--- src/rtl/read_req_arbiter.sv ---
// read_req_arbiter: shares one AXI AR channel among three read requesters with priority, starvation guard and per-ID credits.
module read_req_arbiter #(
  parameter int MAX_OUTST    = 4,
  parameter int STARVE_LIMIT = 3
) (
  input  logic         clk,
  input  logic         rst,
  input  logic [2:0]   req_valid,
  input  logic [191:0] req_addr,
  output logic [2:0]   req_ready,
  output logic [15:0]  arid_m,
  output logic [63:0]  araddr_m,
  output logic [7:0]   arlen_m,
  output logic [2:0]   arsize_m,
  output logic         arvalid_m,
  input  logic         arready_m,
  input  logic [15:0]  rid_m,
  input  logic [1:0]   rresp_m,
  input  logic         rlast_m,
  input  logic         rvalid_m,
  output logic         rready_m,
  output logic [2:0]   rvalid_o,
  output logic [11:0]  outst_o,
  output logic         busy_o,
  output logic         err_o
);
  localparam int SW = STARVE_LIMIT > 0 ? $clog2(STARVE_LIMIT + 1) : 1;
  localparam logic [3:0] MAX_C = 4'(MAX_OUTST);
  localparam logic [SW-1:0] STARVE_C = SW'(STARVE_LIMIT);
  logic [2:0][3:0] outst, outst_nxt;
  logic [SW-1:0] starve_cnt;
  logic rr, slot_free, pick1, g2, rid_ok, dec, underflow;
  logic [2:0] elig, dec_v;
  logic [1:0] gid;
  logic [63:0] gaddr;
  assign arlen_m   = 8'd0;
  assign arsize_m  = 3'b110;
  assign rready_m  = 1'b1;
  assign outst_o   = outst;
  assign busy_o    = arvalid_m | (|outst);
  assign slot_free = !arvalid_m | arready_m;
  assign rid_ok    = rid_m < 16'd3;
  assign dec       = rvalid_m & rlast_m & rid_ok;
  assign rvalid_o  = {rvalid_m & (rid_m == 16'd2), rvalid_m & (rid_m == 16'd1), rvalid_m & (rid_m == 16'd0)};
  always_comb begin
    for (int i = 0; i < 3; i++) elig[i] = req_valid[i] & (outst[i] < MAX_C) & slot_free;
    g2 = elig[2] & !((starve_cnt == STARVE_C) & (elig[0] | elig[1]));
    pick1 = elig[1] & (!elig[0] | !rr);
    req_ready = g2 ? 3'b100 : pick1 ? 3'b010 : {2'b00, elig[0]};
    gid = g2 ? 2'd2 : pick1 ? 2'd1 : 2'd0;
    gaddr = g2 ? req_addr[191:128] : pick1 ? req_addr[127:64] : req_addr[63:0];
  end
  // A same-cycle accept and rlast on one ID cancel; an unmatched rlast on an empty count holds at 0 and flags.
  always_comb begin
    underflow = 1'b0;
    for (int i = 0; i < 3; i++) begin
      dec_v[i] = dec & (rid_m[1:0] == i[1:0]);
      outst_nxt[i] = (req_ready[i] & !dec_v[i]) ? outst[i] + 4'd1 :
                     (dec_v[i] & !req_ready[i] & (outst[i] != 4'd0)) ? outst[i] - 4'd1 : outst[i];
      underflow = underflow | (dec_v[i] & !req_ready[i] & (outst[i] == 4'd0));
    end
  end
  always_ff @(posedge clk) begin
    if (rst) begin
      arvalid_m  <= 1'b0;
      arid_m     <= '0;
      araddr_m   <= '0;
      outst      <= '0;
      starve_cnt <= '0;
      rr         <= 1'b0;
      err_o      <= 1'b0;
    end else begin
      if (|req_ready) begin
        arvalid_m <= 1'b1;
        arid_m    <= {14'd0, gid};
        araddr_m  <= {gaddr[63:6], 6'b0};
      end else if (arready_m) arvalid_m <= 1'b0;
      outst      <= outst_nxt;
      starve_cnt <= (req_ready[0] | req_ready[1]) ? '0 :
                    (req_ready[2] & (|req_valid[1:0]) & (starve_cnt != STARVE_C)) ? starve_cnt + SW'(1) : starve_cnt;
      rr         <= req_ready[0] ? 1'b0 : req_ready[1] ? 1'b1 : rr;
      err_o      <= err_o | (rvalid_m & ((rresp_m != 2'b00) | !rid_ok)) | underflow;
    end
  end
endmodule

--- config.mk ---
export PLATFORM = ihp-sg13g2
export DESIGN_NAME = read_req_arbiter
export DESIGN_NICKNAME = d
export VERILOG_FILES = /design/src/rtl/read_req_arbiter.sv
export SDC_FILE = /design/constraint.sdc
export NUM_CORES = 1
export LEC_CHECK = 0
export CAP_MARGIN = 5
export CORE_MARGIN = 25
export CORE_UTILIZATION = 55
export DETAILED_ROUTE_END_ITERATION = 12
export DONT_BUFFER_PORTS = 1
export PLACE_DENSITY = 0.75
export SLEW_MARGIN = 25
export SYNTH_ARGS = -nofsm -noshare
export SYNTH_HDL_FRONTEND = slang
export SYNTH_SLANG_ARGS = --single-unit
--- constraint.sdc ---
create_clock -name clk -period 1.5 [get_ports clk]
set_input_delay 0.075 -clock clk [delete_from_list [all_inputs] [get_ports clk]]
set_output_delay 0.075 -clock clk [all_outputs]
set_load 0.01 [all_outputs]
--- ihp-sg13g2_excerpts/config.mk ---
# Excerpt of ihp-sg13g2/config.mk
# A value set with ?= is a default, which the design's own settings replace.
export DONT_USE_CELLS += \
sg13g2_lgcp_1 \
sg13g2_sighold \
sg13g2_slgcp_1 \
sg13g2_dfrbp_2
export IO_PLACER_V ?= Metal2
export IO_PLACER_H ?= Metal3
export CORE_MARGIN ?= 17.5
export PLACE_DENSITY ?= 0.65
export MIN_ROUTING_LAYER    ?= Metal2
export MAX_ROUTING_LAYER    ?= Metal5
--- ihp-sg13g2_excerpts/tech.lef ---
# Excerpt of ihp-sg13g2/lef/sg13g2_tech.lef
LAYER Metal1
  TYPE ROUTING ;
  DIRECTION HORIZONTAL ;
  PITCH 0.42 ;
  WIDTH 0.16 ;
END Metal1
LAYER Metal2
  TYPE ROUTING ;
  DIRECTION VERTICAL ;
  PITCH 0.48 ;
  WIDTH 0.20 ;
END Metal2
LAYER Metal3
  TYPE ROUTING ;
  DIRECTION HORIZONTAL ;
  PITCH 0.42 ;
  WIDTH 0.20 ;
END Metal3
LAYER Metal4
  TYPE ROUTING ;
  DIRECTION VERTICAL ;
  PITCH 0.48 ;
  WIDTH 0.20 ;
END Metal4
LAYER Metal5
  TYPE ROUTING ;
  DIRECTION HORIZONTAL ;
  PITCH 0.42 ;
  WIDTH 0.20 ;
END Metal5
# Excerpt of ihp-sg13g2/lef/sg13g2_stdcell.lef
SITE CoreSite
  CLASS CORE ;
  SIZE 0.48 BY 3.78 ;
END CoreSite
--- ihp-sg13g2_excerpts/setRC.tcl ---
# Excerpt of ihp-sg13g2/setRC.tcl
# kohm/um and pF/um, for estimates until the routed wires are extracted.
set_layer_rc -layer Metal2 -resistance 2.53519E-03 -capacitance 1.69121E-04
set_layer_rc -layer Metal3 -resistance 1.54329E-03 -capacitance 1.82832E-04
set_layer_rc -layer Metal4 -resistance 6.31424E-04 -capacitance 1.66454E-04
set_layer_rc -layer Metal5 -resistance 6.84051E-04 -capacitance 8.57431E-05
set_wire_rc -signal -resistance 2.07259E-03 -capacitance 1.73072E-04
set_wire_rc -clock -resistance 2.48603E-03 -capacitance 1.44812E-04
--- ihp-sg13g2_excerpts/cells.lib ---
/* Excerpt of the cell library that the flow read, with its values unchanged. It holds, for a
   selection of cell families, the type with the most instances after synthesis of the first run.
   Some cells of the worst setup path after layout of the first run are included. Delay tables are
   given for some arcs of that path, cut to the rows and columns near its slews and loads. The other
   tables are samples, cut to their first index points. Other cells, attributes and tables are
   omitted. */
/* ihp-sg13g2/lib/sg13g2_stdcell_typ_1p20V_25C.lib */
library (sg13g2_stdcell_typ_1p20V_25C) {
  delay_model : table_lookup;
  capacitive_load_unit (1,pf);
  leakage_power_unit : "1pW";
  time_unit : "1ns";
  voltage_unit : "1V";
  nom_temperature : 25;
  nom_voltage : 1.2;
  operating_conditions (sg13g2_stdcell_typ_1p20V_25C) {
    process : 1;
    temperature : 25;
    voltage : 1.2;
  }
  lu_table_template (TIMING_DELAY_7x7ds1) {
    variable_1 : input_net_transition;
    variable_2 : total_output_net_capacitance;
  }
  power_lut_template (passive_POWER_7x1ds1) {
    variable_1 : input_transition_time;
  }
  cell (sg13g2_a21oi_1) {
    area : 9.072;
    cell_leakage_power : 114.477;
    pin (Y) {
      direction : "output";
      function : "!((A1*A2)+B1)";
      max_capacitance : 0.3;
    }
    pin (A1) {
      direction : "input";
      capacitance : 0.00301392;
      rise_capacitance : 0.00298592;
      fall_capacitance : 0.00304192;
    }
    pin (A2) {
      direction : "input";
      capacitance : 0.00304949;
      rise_capacitance : 0.00309582;
      fall_capacitance : 0.00300316;
    }
    pin (B1) {
      direction : "input";
      capacitance : 0.00287829;
      rise_capacitance : 0.0029488;
      fall_capacitance : 0.00280779;
    }
  }
  cell (sg13g2_and3_2) {
    area : 12.7008;
    pin (X) {
      direction : "output";
      function : "(A*B*C)";
      max_capacitance : 0.6;
      timing () {
        related_pin : "C";
        timing_sense : positive_unate;
        timing_type : combinational;
        cell_rise (TIMING_DELAY_7x7ds1) {
          index_1 ("0.0186, 0.0966, 0.174");
          index_2 ("0.001, 0.0468, 0.078");
          values ( \
            "0.125011, 0.213921, 0.259106", \
            "0.155033, 0.24422, 0.289768", \
            "0.177916, 0.268346, 0.313975" \
          );
        }
      }
    }
    pin (A) {
      direction : "input";
      capacitance : 0.00255446;
      rise_capacitance : 0.00255073;
      fall_capacitance : 0.00255819;
    }
    pin (B) {
      direction : "input";
      capacitance : 0.00252396;
      rise_capacitance : 0.00257083;
      fall_capacitance : 0.00247709;
    }
    pin (C) {
      direction : "input";
      capacitance : 0.00252784;
      rise_capacitance : 0.00258596;
      fall_capacitance : 0.00246972;
    }
  }
  cell (sg13g2_dfrbpq_1) {
    area : 48.9888;
    cell_leakage_power : 510.516;
    pin (Q) {
      direction : "output";
      function : "IQ";
      max_capacitance : 0.3;
    }
    pin (CLK) {
      direction : "input";
      capacitance : 0.00276968;
      rise_capacitance : 0.00296935;
      fall_capacitance : 0.00253673;
      internal_power () {
        rise_power (passive_POWER_7x1ds1) {
          index_1 ("0.0186, 0.0966");
          values ( \
            "0.0110468, 0.0106605" \
          );
        }
      }
    }
    pin (D) {
      direction : "input";
      capacitance : 0.00141962;
      rise_capacitance : 0.00140953;
      fall_capacitance : 0.00142972;
    }
    pin (RESET_B) {
      direction : "input";
      capacitance : 0.00508666;
      rise_capacitance : 0.00509659;
      fall_capacitance : 0.00507838;
    }
    ff (IQ,IQN) {
      clear : "RESET_B'";
      clocked_on : "CLK";
      next_state : "D";
    }
  }
  cell (sg13g2_mux2_1) {
    area : 18.144;
    cell_leakage_power : 246.339;
    pin (X) {
      direction : "output";
      function : "(!S*A0)+(S*A1)";
      max_capacitance : 0.3;
      timing () {
        related_pin : "A0";
        timing_sense : positive_unate;
        timing_type : combinational;
        cell_fall (TIMING_DELAY_7x7ds1) {
          index_1 ("0.0186, 0.0966, 0.174");
          index_2 ("0.001, 0.0234");
          values ( \
            "0.0971854, 0.171616", \
            "0.128783, 0.204304", \
            "0.152721, 0.23051" \
          );
        }
      }
    }
    pin (A0) {
      direction : "input";
      capacitance : 0.00278055;
      rise_capacitance : 0.00282301;
      fall_capacitance : 0.00273808;
    }
    pin (A1) {
      direction : "input";
      capacitance : 0.00288461;
      rise_capacitance : 0.0029269;
      fall_capacitance : 0.00284232;
    }
    pin (S) {
      direction : "input";
      capacitance : 0.00505031;
      rise_capacitance : 0.00509659;
      fall_capacitance : 0.00500403;
    }
  }
  cell (sg13g2_nand2_1) {
    area : 7.2576;
    cell_leakage_power : 81.2456;
    pin (Y) {
      direction : "output";
      function : "!(A*B)";
      max_capacitance : 0.3;
      timing () {
        related_pin : "B";
        timing_sense : negative_unate;
        timing_type : combinational;
        cell_rise (TIMING_DELAY_7x7ds1) {
          index_1 ("0.0186, 0.0966");
          index_2 ("0.001, 0.0234, 0.039");
          values ( \
            "0.0264791, 0.090237, 0.133536", \
            "0.0522366, 0.133473, 0.178013" \
          );
        }
      }
    }
    pin (A) {
      direction : "input";
      capacitance : 0.00288593;
      rise_capacitance : 0.00292764;
      fall_capacitance : 0.00284422;
    }
    pin (B) {
      direction : "input";
      capacitance : 0.00297812;
      rise_capacitance : 0.00309603;
      fall_capacitance : 0.0028602;
    }
  }
  cell (sg13g2_nor2_1) {
    area : 7.2576;
    pin (Y) {
      direction : "output";
      function : "!(A+B)";
      max_capacitance : 0.3;
      timing () {
        related_pin : "A";
        timing_sense : negative_unate;
        timing_type : combinational;
        cell_rise (TIMING_DELAY_7x7ds1) {
          index_1 ("0.0186, 0.0966");
          index_2 ("0.001, 0.0234");
          values ( \
            "0.0419479, 0.172917", \
            "0.0656106, 0.20404" \
          );
        }
      }
    }
    pin (A) {
      direction : "input";
      capacitance : 0.00304068;
      rise_capacitance : 0.00301218;
      fall_capacitance : 0.00306918;
    }
    pin (B) {
      direction : "input";
      capacitance : 0.00291906;
      rise_capacitance : 0.00299277;
      fall_capacitance : 0.00284534;
    }
  }
}
# Yosys cells after proc, flatten, opt, wreduce, memory -nomap -nowiden

Cells that the tools add are included.

Bits in registers: 77
Bits of input ports: 218
Output and inout bits: 113
Word-level logic and storage cells: 111

Reduce and logical (&&, ||, !) cells: 29
Equal/unequal tests: 6
Muxes and demuxes: 14
Add/subtract/negate cells: 7
$lt $le $gt $ge: 4
Bitwise operators: 42

Operator list:

| kind                  | count |
|---|---|
| $mux W64              | 2 |
| $and A1 B1 Y1         | 32 |
| $mux W4               | 6 |
| $eq A16 B1 Y1 const B | 1 |
| $eq A16 B2 Y1 const B | 1 |
| $logic_not A16 Y1     | 1 |
| $lt A16 B2 Y1 const B | 1 |
| $add A4 B1 Y4 const B | 3 |
| $logic_not A4 Y1      | 3 |
| $lt A4 B3 Y1 const B  | 3 |
| $reduce_bool A4 Y1    | 3 |
| $reduce_or A12 Y1     | 1 |
| $sub A4 B1 Y4 const B | 3 |
| $logic_not A1 Y1      | 11 |
| $or A1 B1 Y1          | 10 |
| $reduce_bool A2 Y1    | 5 |
| $reduce_or A2 Y1      | 3 |
| $eq A2 B2 Y1 const B  | 2 |
| $mux W2               | 2 |
| $mux W1               | 3 |
| $mux W3               | 1 |
| $reduce_or A3 Y1      | 1 |
| $add A2 B1 Y2 const B | 1 |
| $eq A2 B1 Y1 const B  | 1 |
| other kinds (2)       | 2 |

# Logic depth before layout (Yosys ltp)

Gate-level depths: netlist of the first run.

Depth in word-level cells: 14
Gate-level depth with buffers: 10
Mapped depth without buffers: 7

# Worst setup path before layout of the first run

No wires, ideal clock.

Kind: flip-flop to flip-flop
Start: register outst, in the netlist outst_o[2]
End: register araddr_m[55]
Path slack: 194 ps
Period minus slack after synthesis: 1306 ps
Stages on the path, launching flop included: 10
Required time: 1374 ps
Setup time: 126 ps
Path buffers: 3
Arrival time: 1180 ps
Path through: dfrbpq_1 nor2_1 and3_1 buf_2 buf_4 buf_4 mux2_1 mux2_1 nand2_1 a21oi_1

Cells in the longest elaborated chain, start to end: 9
Elaborated cells on any way between the ends: 15
Those cells by class: 1 x order compare; 4 x mux; 7 x bitwise; 3 x reduce/logical

Ends and longest elaborated chain:

| item                                                     | RTL line | source |
|---|---|---|
| start, declared                                          | 30       | `logic [2:0][3:0] outst, outst_nxt;` |
| start signal, assigned                                   | 78       | `outst <= outst_nxt;` |
| $lt A4 B3 Y1 (*)                                         | 46       | `for (int i = 0; i < 3; i++) elig[i] = req_valid[i] & (outst[i] < MAX_C) & slot_free;` |
| $and A1 B1 Y1 (*) (2 in a row)                           | 46       |  |
| $logic_not A1 Y1 / $or A1 B1 Y1 (equally long branches)  | 48, 47   |  |
| $or A1 B1 Y1 / $and A1 B1 Y1 (equally long branches)     | 48, 47   |  |
| $and A1 B1 Y1 / $logic_not A1 Y1 (equally long branches) | 48, 47   |  |
| $mux W2 / $and A1 B1 Y1 (equally long branches)          | 49, 47   |  |
| $mux W3                                                  | 49       | `req_ready = g2 ? 3'b100 : pick1 ? 3'b010 : {2'b00, elig[0]};` |
| $reduce_or A3 Y1                                         | 73       | `if (\|req_ready) begin` |
| end signal, assigned                                     | 76       | `araddr_m <= {gaddr[63:6], 6'b0};` |
| end, declared                                            | 12       | `output logic [63:0] araddr_m,` |

Mark *: on every way between the ends. The rest lies on a longest branch, timed or not.
A chain may end at the register's enable or synchronous reset.

# Worst setup path after layout of the first run

Start: register outst, in the netlist outst_o[2]
End: register araddr_m[35]

Same word-level chain as after synthesis.

# The excerpt's cells in the synthesized netlist of the first run

Cells by type:

| cell                          | count | total area (um^2) |
|---|---|---|
| nand2_1                       | 123   | 892.7 |
| mux2_1                        | 119   | 2159.1 |
| dfrbpq_1                      | 77    | 3772.1 |
| a21oi_1                       | 72    | 653.2 |
| nor2_1                        | 17    | 123.4 |
| types not in the excerpt (27) | 175   | 1596.6 |
| all cells                     | 583   | 9197.1 |

# Cell delays on the worst setup path of the routed design of the first run

Loads are pin plus wire capacitance. Wire resistance can move a delay away from a plain table lookup.

Kind: flip-flop to flip-flop
Clock arrival at the launching flip-flop: 0.3268 ns

Arcs:

| cell     | arc      | transitions  | wire delay to the input (ns) | slew at the input (ns) | output load (pF) | arc delay (ns) | output arrival (ns) |
|---|---|---|---|---|---|---|---|
| dfrbpq_1 | CLK to Q | rise to fall | 0.0000                       | 0.0368                 | 0.0072           | 0.1781         | 0.5049 |
| nor2_1   | A to Y   | fall to rise | 0.0000                       | 0.0311                 | 0.0088           | 0.0915         | 0.5964 |
| and3_2   | C to X   | rise to rise | 0.0001                       | 0.0889                 | 0.0331           | 0.2142         | 0.8107 |
| buf_8    | A to X   | rise to rise | 0.0005                       | 0.0916                 | 0.0608           | 0.1144         | 0.9256 |
| buf_8    | A to X   | rise to rise | 0.0013                       | 0.0444                 | 0.0587           | 0.0905         | 1.0174 |
| buf_8    | A to X   | rise to rise | 0.0010                       | 0.0418                 | 0.0599           | 0.0896         | 1.1080 |
| buf_8    | A to X   | rise to rise | 0.0014                       | 0.0424                 | 0.0555           | 0.0884         | 1.1979 |
| mux2_1   | S to X   | rise to fall | 0.0005                       | 0.0402                 | 0.0074           | 0.1666         | 1.3649 |
| mux2_1   | A0 to X  | fall to fall | 0.0001                       | 0.0469                 | 0.0123           | 0.1463         | 1.5113 |
| nand2_1  | B to Y   | fall to rise | 0.0003                       | 0.0610                 | 0.0077           | 0.0622         | 1.5738 |
| a21oi_1  | A2 to Y  | rise to fall | 0.0001                       | 0.0501                 | 0.0055           | 0.0751         | 1.6491 |

Arrival time: 1.6491 ns
Required time: 1.7020 ns
Path slack: 0.0529 ns

==> results_dict.tcl, run 1 <==
set metrics [dict create \
    grt.overflow.total 0 \
    path_common_cell "buf_8" \
    critPathRequiredTime_ps 1700 \
    syn_avg_cell_area_sq_um 15.8 \
    cpPeakStageDelay_ps 210 \
    synth_area_leaders "dfrbpq_1 41%, mux2_1 23%, nand2_1 9.7%" \
    cp.arrival_ps 1650 \
    use_metal4_pct 0.539 \
    whs_ps 26.9 \
    max_slew_margin_pct 89.0 \
    synth_top_cell_by_area "dfrbpq_1" \
    worst_slack_ps 52.9 \
    core_area_sq_um 16000 \
    crit_chain "nor2_1, and3_2, buf_8, buf_8, buf_8, buf_8, mux2_1, mux2_1, nand2_1, a21oi_1" \
    grt.metal3_usage_pct 17.6 \
    grt_pass1_wl_um 43000 \
    grt_busiest_layer "Metal2" \
    drive_above_1_share_pct 6.99 \
    tightestPinTransition_ps 275 \
    fin_worst_skew_ps 8.41 \
    dr.pass1.iters 5 \
    violations "fanout limit" \
    finalCritPeriodShare_pct 96.5 \
    grt_pass1_vias 4974 \
    hpwl_um 21500 \
    syn_inst 583 \
    grt_max_degree 77 \
    dieArea_sq_um 32200 \
    final_common_cell "nand2_1" \
    cpMaxStageDelayCell "and3_2" \
    antenna_cells 0 \
    setup_tns_ps 0 \
    reg2reg_from "outst_o[2]$_SDFFE_PP0P_" \
    yosys_warnings 1 \
    io_pins 331 \
    detail_route.wl_per_cell_um 38.4 \
    seq_area_frac_synth_pct 41.0 \
    h-tree-depth 4 \
    areaGrowthSynthToFinish_pct 36.4 \
    die_w_um 179 \
    drc 0 \
    initial_core_util_pct 57.3 \
    hp-class "in2reg" \
    start_kind "flip-flop" \
    cap_viol_max_count 0 \
    synthDistinctLibCells 32 \
    end_kind "flip-flop" \
    path_max_fanout 8 \
    synth_top_area_share_pct 41.0 \
    reg2reg_slack_ps 50 \
    slew_viol_final 0 \
    die_h_um 179 \
    via_count 5251 \
    drt_iter0_drc 611 \
    std_cell_rows 33 \
    place_congestion 0.623 \
    ir_drop_mv 6.44 \
    fmax_mhz 691 \
    worst-path-buf-inv 4 \
    status "complete, but fails checks" \
    grt_use_metal2_pct 34.1 \
    hold_start "rresp_m[1]" \
    final_cell_mix "123 x nand2_1, 121 x dlygate4sd3_1, 119 x mux2_1, 80 x tiehi, 77 x dfrbpq_1" \
    antenna_found_initial 0 \
    cts_buffers 17 \
    hold_viol 0 \
    p_leak_nw 333 \
    period_needed_ps 1450 \
    critPathKind "reg2reg" \
    grtUsageTotal_pct 12.6 \
    min_path_cells 4 \
    drt_wl_total_um 31900 \
    taps 0 \
    cts_tree "built" \
    path_clk_slew_ps 40 \
    layout.nets 1047 \
    rsz0062_at_grt "yes" \
    drv_fanout 1 \
    syn-cell-area_sq_um 9200 \
    place_ws_ps 98.1 \
    io_buffers 0 \
    ys_seq_elements 77 \
    root_buffer "buf_4" \
    critical-path-top-delay-family "buffers and inverters" \
    power_density_nw_per_um2 454 \
    whs_endpoint "err_o$_SDFF_PP0_" \
    setup_viol 0 \
    ant_nets 0 \
    clk_latency_ps 330 \
    worstRegToRegCells 10 \
    cts_sinks 77 \
    cts_buffer_depth 2 \
    reg2reg_to "araddr_m[35]$_SDFFE_PP0P_" \
    viasPerCell 6.33 \
]
==> metrics by stage <==
| stage | std cells | power (mW) | instance area, sq um | util (%) |
|---|---|---|---|---|
| 3_3_place_gp | 674 | 4.00 | 10000 | 62.6 |
| 3_5_place_dp | 674 | 4.02 | 10000 | 62.6 |
| 2_1_floorplan | 690 | 3.81 | 9970 | - |
| 6_report | 830 | 5.70 | 12500 | 78.2 |
| 4_1_cts | 815 | 5.64 | 12400 | 77.4 |
| 5_1_grt | 830 | 5.89 | 12500 | 78.2 |
==> cell usage after synthesis, drive strengths merged <==
| cell | instances |
|---|---|
| nand2 | 124 |
| mux2 | 119 |
| dfrbpq | 77 |
| buf | 73 |
| a21oi | 72 |
| nor2 | 17 |
| nand3 | 16 |
| nor3 | 13 |
| inv | 11 |
| and2 | 9 |
| nand2b | 7 |
| nor2b | 7 |
| and3 | 5 |
| nand3b | 5 |
| nand4 | 5 |
| a21o | 4 |
| a221oi | 4 |
| a22oi | 3 |
| nor4 | 3 |
| o21ai | 3 |
| and4 | 1 |
| or2 | 1 |
| or3 | 1 |
| or4 | 1 |
| tiehi | 1 |
| tielo | 1 |
==> routing by layer <==
metal | routed length (um) | vias up | part of all wire (%)
Metal1 | - | 2423 | -
Metal2 | 17100 | 2523 | 54
Metal3 | 12700 | 298 | 40
Metal4 | 2050 | 7 | 6.4
Metal5 | 29 | - | 0.091
==> cell type report <==
class | instances | area (sq um)
Sequential cell | 77 | 3770
Timing Repair Buffer | 193 | 2720
Inverter | 11 | 59.9
Tie cell | 109 | 791
Clock inverter | 3 | 16.3
Fill cell | 587 | 3500
Multi-Input combinational cell | 420 | 4800
Clock buffer | 17 | 392
==> sequential cells by signal, summed over array words and instances (netlist names) <==
register,count
araddr_m,58
outst_o,12
arid_m,2
starve_cnt,2
arvalid_m,1
err_o,1
rr,1
==> worst reg2reg max path, stage delays in order, from the launching register on <==
cell      delay [ps]
dfrbpq_1         180
nor2_1            90
and3_2           210
buf_8            110
buf_8             90
buf_8             90
buf_8             90
mux2_1           170
mux2_1           150
nand2_1           60
a21oi_1           80
==> kinds of logic (layout without fill, tap and decap cells) <==
logic type	after synthesis	after routing	synth area share (%)
buffers and inverters	84	224	6.71
muxes	119	119	23.5
AOI/OAI and AO/OA	86	86	8.94
DFF	77	77	41.0
other	2	109	0.158
and+or+nand+nor	215	215	19.7
==> power by group <==
group	internal, mW	switching, mW
Clock	0.809	0.585
Combinational	0.641	0.516
Sequential	3.00	0.148
Total	4.45	1.25
==> worst max path at each step <==
stage                             from                         to  slack (ps)  depth (start not counted)
2_1_floorplan  outst_o[2]$_SDFFE_PP0P_  araddr_m[55]$_SDFFE_PP0P_         190                          9
3_3_place_gp   outst_o[2]$_SDFFE_PP0P_  araddr_m[28]$_SDFFE_PP0P_         120                         10
3_5_place_dp   outst_o[2]$_SDFFE_PP0P_  araddr_m[35]$_SDFFE_PP0P_         100                         10
4_1_cts                            rst    outst_o[5]$_SDFFE_PP0P_          10                          3
5_1_grt        outst_o[2]$_SDFFE_PP0P_  araddr_m[35]$_SDFFE_PP0P_         -40                         10
6_report       outst_o[2]$_SDFFE_PP0P_  araddr_m[35]$_SDFFE_PP0P_          50                         10
==> what timing repair did <==
| item | 4_1_cts | 5_1_grt |
|---|---|---|
| setup buffers | 0 | 2 |
| hold buffers | 121 | 0 |
| resized for setup | 0 | 8 |
| endpoints found under the hold margin | 77 | 0 |
| setup endpoints to repair | 0 | 13 |
(Power assumes the default switching activity.)
==> run 2: changes to the inputs <==
Settings changed: ABC_AREA from default to 1, CORE_MARGIN 25 to 35.
==> results_dict.tcl, run 2 <==
set metrics [dict create \
    status "complete, but fails checks" \
    violations "fanout limit" \
    critPathRequiredTime_ps 1710 \
    worst-path-buf-inv 3 \
    largest-register "araddr_m" \
    synthTopCellsByCount "125 x o21ai_1, 77 x dfrbpq_1, 76 x nor2_1" \
    ys.flop_type "dfrbpq_1" \
    die_h_um 202 \
    final_cell_count_no_fill 897 \
    drv_fanout 1 \
    viasPerCell 5.95 \
    cap_viol_max_count 0 \
    die_w_um 202 \
    cp.arrival_ps 1620 \
    yosys_warnings 1 \
    cts_buffers 17 \
    root_buffer "buf_4" \
    end_kind "flip-flop" \
    cpMaxStageDelayCell "buf_1" \
    synth_top_area_share_pct 39.4 \
    whs_ps 12.7 \
    h-tree-depth 4 \
    std_cell_rows 34 \
    placed_area_sq_um 10300 \
    cpPeakStageDelay_ps 200 \
    crit_chain "nor2_2, nand3_1, nand3b_1, buf_8, buf_1, buf_1, nand2b_1, o21ai_1, a21o_1, a21oi_2" \
    critical-path-top-delay-family "buffers and inverters" \
    hold_viol 0 \
    dieArea_sq_um 40800 \
    final_core_util_pct 71.7 \
    hpwl_um 25200 \
    path_max_fanout 8 \
    drc 0 \
    ys_seq_elements 77 \
    critPathKind "reg2reg" \
    period_needed_ps 1410 \
    tightestPinTransition_ps 298 \
    grt_pass1_vias 5195 \
    finalCritPeriodShare_pct 93.8 \
    grt_max_degree 17 \
    io_pins 331 \
    slew_viol_final 0 \
    cts_sinks 77 \
    path_common_cell "buf_1" \
    finalPower_mw 7.31 \
    via_count 5339 \
    detail_route.wl_per_cell_um 35.8 \
    final_common_cell "o21ai_1" \
    fmax_mhz 711 \
    path_clk_slew_ps 30 \
    synthDistinctLibCells 28 \
    grtUsageTotal_pct 9.96 \
    p_leak_nw 401 \
    antenna_found_initial 0 \
    setup_viol 0 \
    largest_reg_flops 58 \
    cts_tree "built" \
    fin_area_sq_um 12100 \
    taps 0 \
    final_cell_mix "125 x o21ai_1, 83 x dlygate4sd3_1, 80 x tiehi, 77 x dfrbpq_1, 76 x nor2_1" \
    initial_core_util_pct 56.7 \
    synth_area_leaders "dfrbpq_1 39%, o21ai_1 12%, a21o_1 7.7%" \
    ir_drop_mv 5.06 \
    yosysMostFrequentCell "o21ai_1" \
    antenna_cells 0 \
    grt.overflow.total 0 \
    seq_area_frac_synth_pct 39.4 \
    drt_wl_total_um 32100 \
    syn_inst 672 \
    synth_top_cell_by_area "dfrbpq_1" \
    syn_avg_cell_area_sq_um 14.3 \
    power_density_nw_per_um2 603 \
    start_kind "flip-flop" \
    ant_nets 0 \
    hp-class "in2reg" \
    cts_buffer_depth 2 \
    grt_pass1_wl_um 43900 \
    io_buffers 0 \
    place_congestion 0.634 \
    max_slew_margin_pct 88.1 \
    areaGrowthSynthToFinish_pct 26.5 \
    dr.pass1.iters 5 \
    drt_iter0_drc 444 \
    clk_latency_ps 330 \
    layout.nets 1114 \
    setup_tns_ps 0 \
    worst_slack_ps 93.5 \
    drive_above_1_share_pct 13.2 \
    place_inst 790 \
    core_area_sq_um 16900 \
    syn-cell-area_sq_um 9580 \
    fin_worst_skew_ps 2.68 \
    place_ws_ps -17.0 \
]
run 2: cell count changes after synthesis, moves of 38 or more:
cell | before | now
o21ai_1 | 3 | 125
a21oi_2 | 0 | 38
nor2_1 | 17 | 76
nand2_1 | 123 | 30
mux2_1 | 119 | 0
nand2b_1 | 6 | 59
a21o_1 | 4 | 58
run 2: layout make-up:
type,count,area [sq um]
multi-input cells,492,4770
flip-flops and latches,77,3770
clock inverters,3,16.3
fillers,738,4780
clock buffers,17,392
inverters,20,116
tie cells,109,791
repair buffers,179,2260
run 2: final timing paths:
check	startpoint	endpoint	slack [ps]	depth (start not counted)
worst max register to register	outst_o[2]$_SDFFE_PP0P_	araddr_m[57]$_SDFFE_PP0P_	90	10
worst max-delay path	outst_o[2]$_SDFFE_PP0P_	araddr_m[57]$_SDFFE_PP0P_	90	10
worst min-delay path	arready_m	arvalid_m$_SDFFE_PP0P_	10	3
worst min register to register	rr$_SDFFE_PP0P_	rr$_SDFFE_PP0P_	320	2
run 2: logic make-up (layout without fill, tap and decap cells):
logic type	Yosys count	after routing	share of synthesized area [%]
buf+inv	101	219	10.7
other cells	2	109	0.152
flops	77	77	39.4
compound gates	261	261	29.1
xor+xnor	2	2	0.303
simple gates	229	229	20.4
run 2: layer usage:
metal	wire length [um]	share of wire (%)	track usage, %	up-vias
Metal2	16500	51	24.5	2470
Metal1	-	-	-	2651
Metal3	14100	44	15.6	218
Metal4	1530	4.8	0.787	0
Metal5	0	0	0	-
run 2: power breakdown:
group	internal (mW)	total, mW	switching [mW]
clock network	0.809	1.35	0.539
logic	0.941	2.13	1.18
registers	3.42	3.83	0.408
run 2: repair_timing:
action / in CTS / in global routing
pin swaps: 0 / 3
hold buffers: 78 / 5
gates resized for setup: 1 / 15
setup endpoints to repair: 14 / 59
gates cloned: 0 / 0
setup buffers: 1 / 3
endpoints found under the hold margin: 71 / 5
run 2: worst register-to-register path, delay by kind of cell, from the launching register on:
family | cells | stage delay, ps
AO/OA/AOI/OAI | 3 | 280
buffers and inverters | 3 | 450
AND/OR/NAND/NOR | 4 | 380
flip-flops | 1 | 180
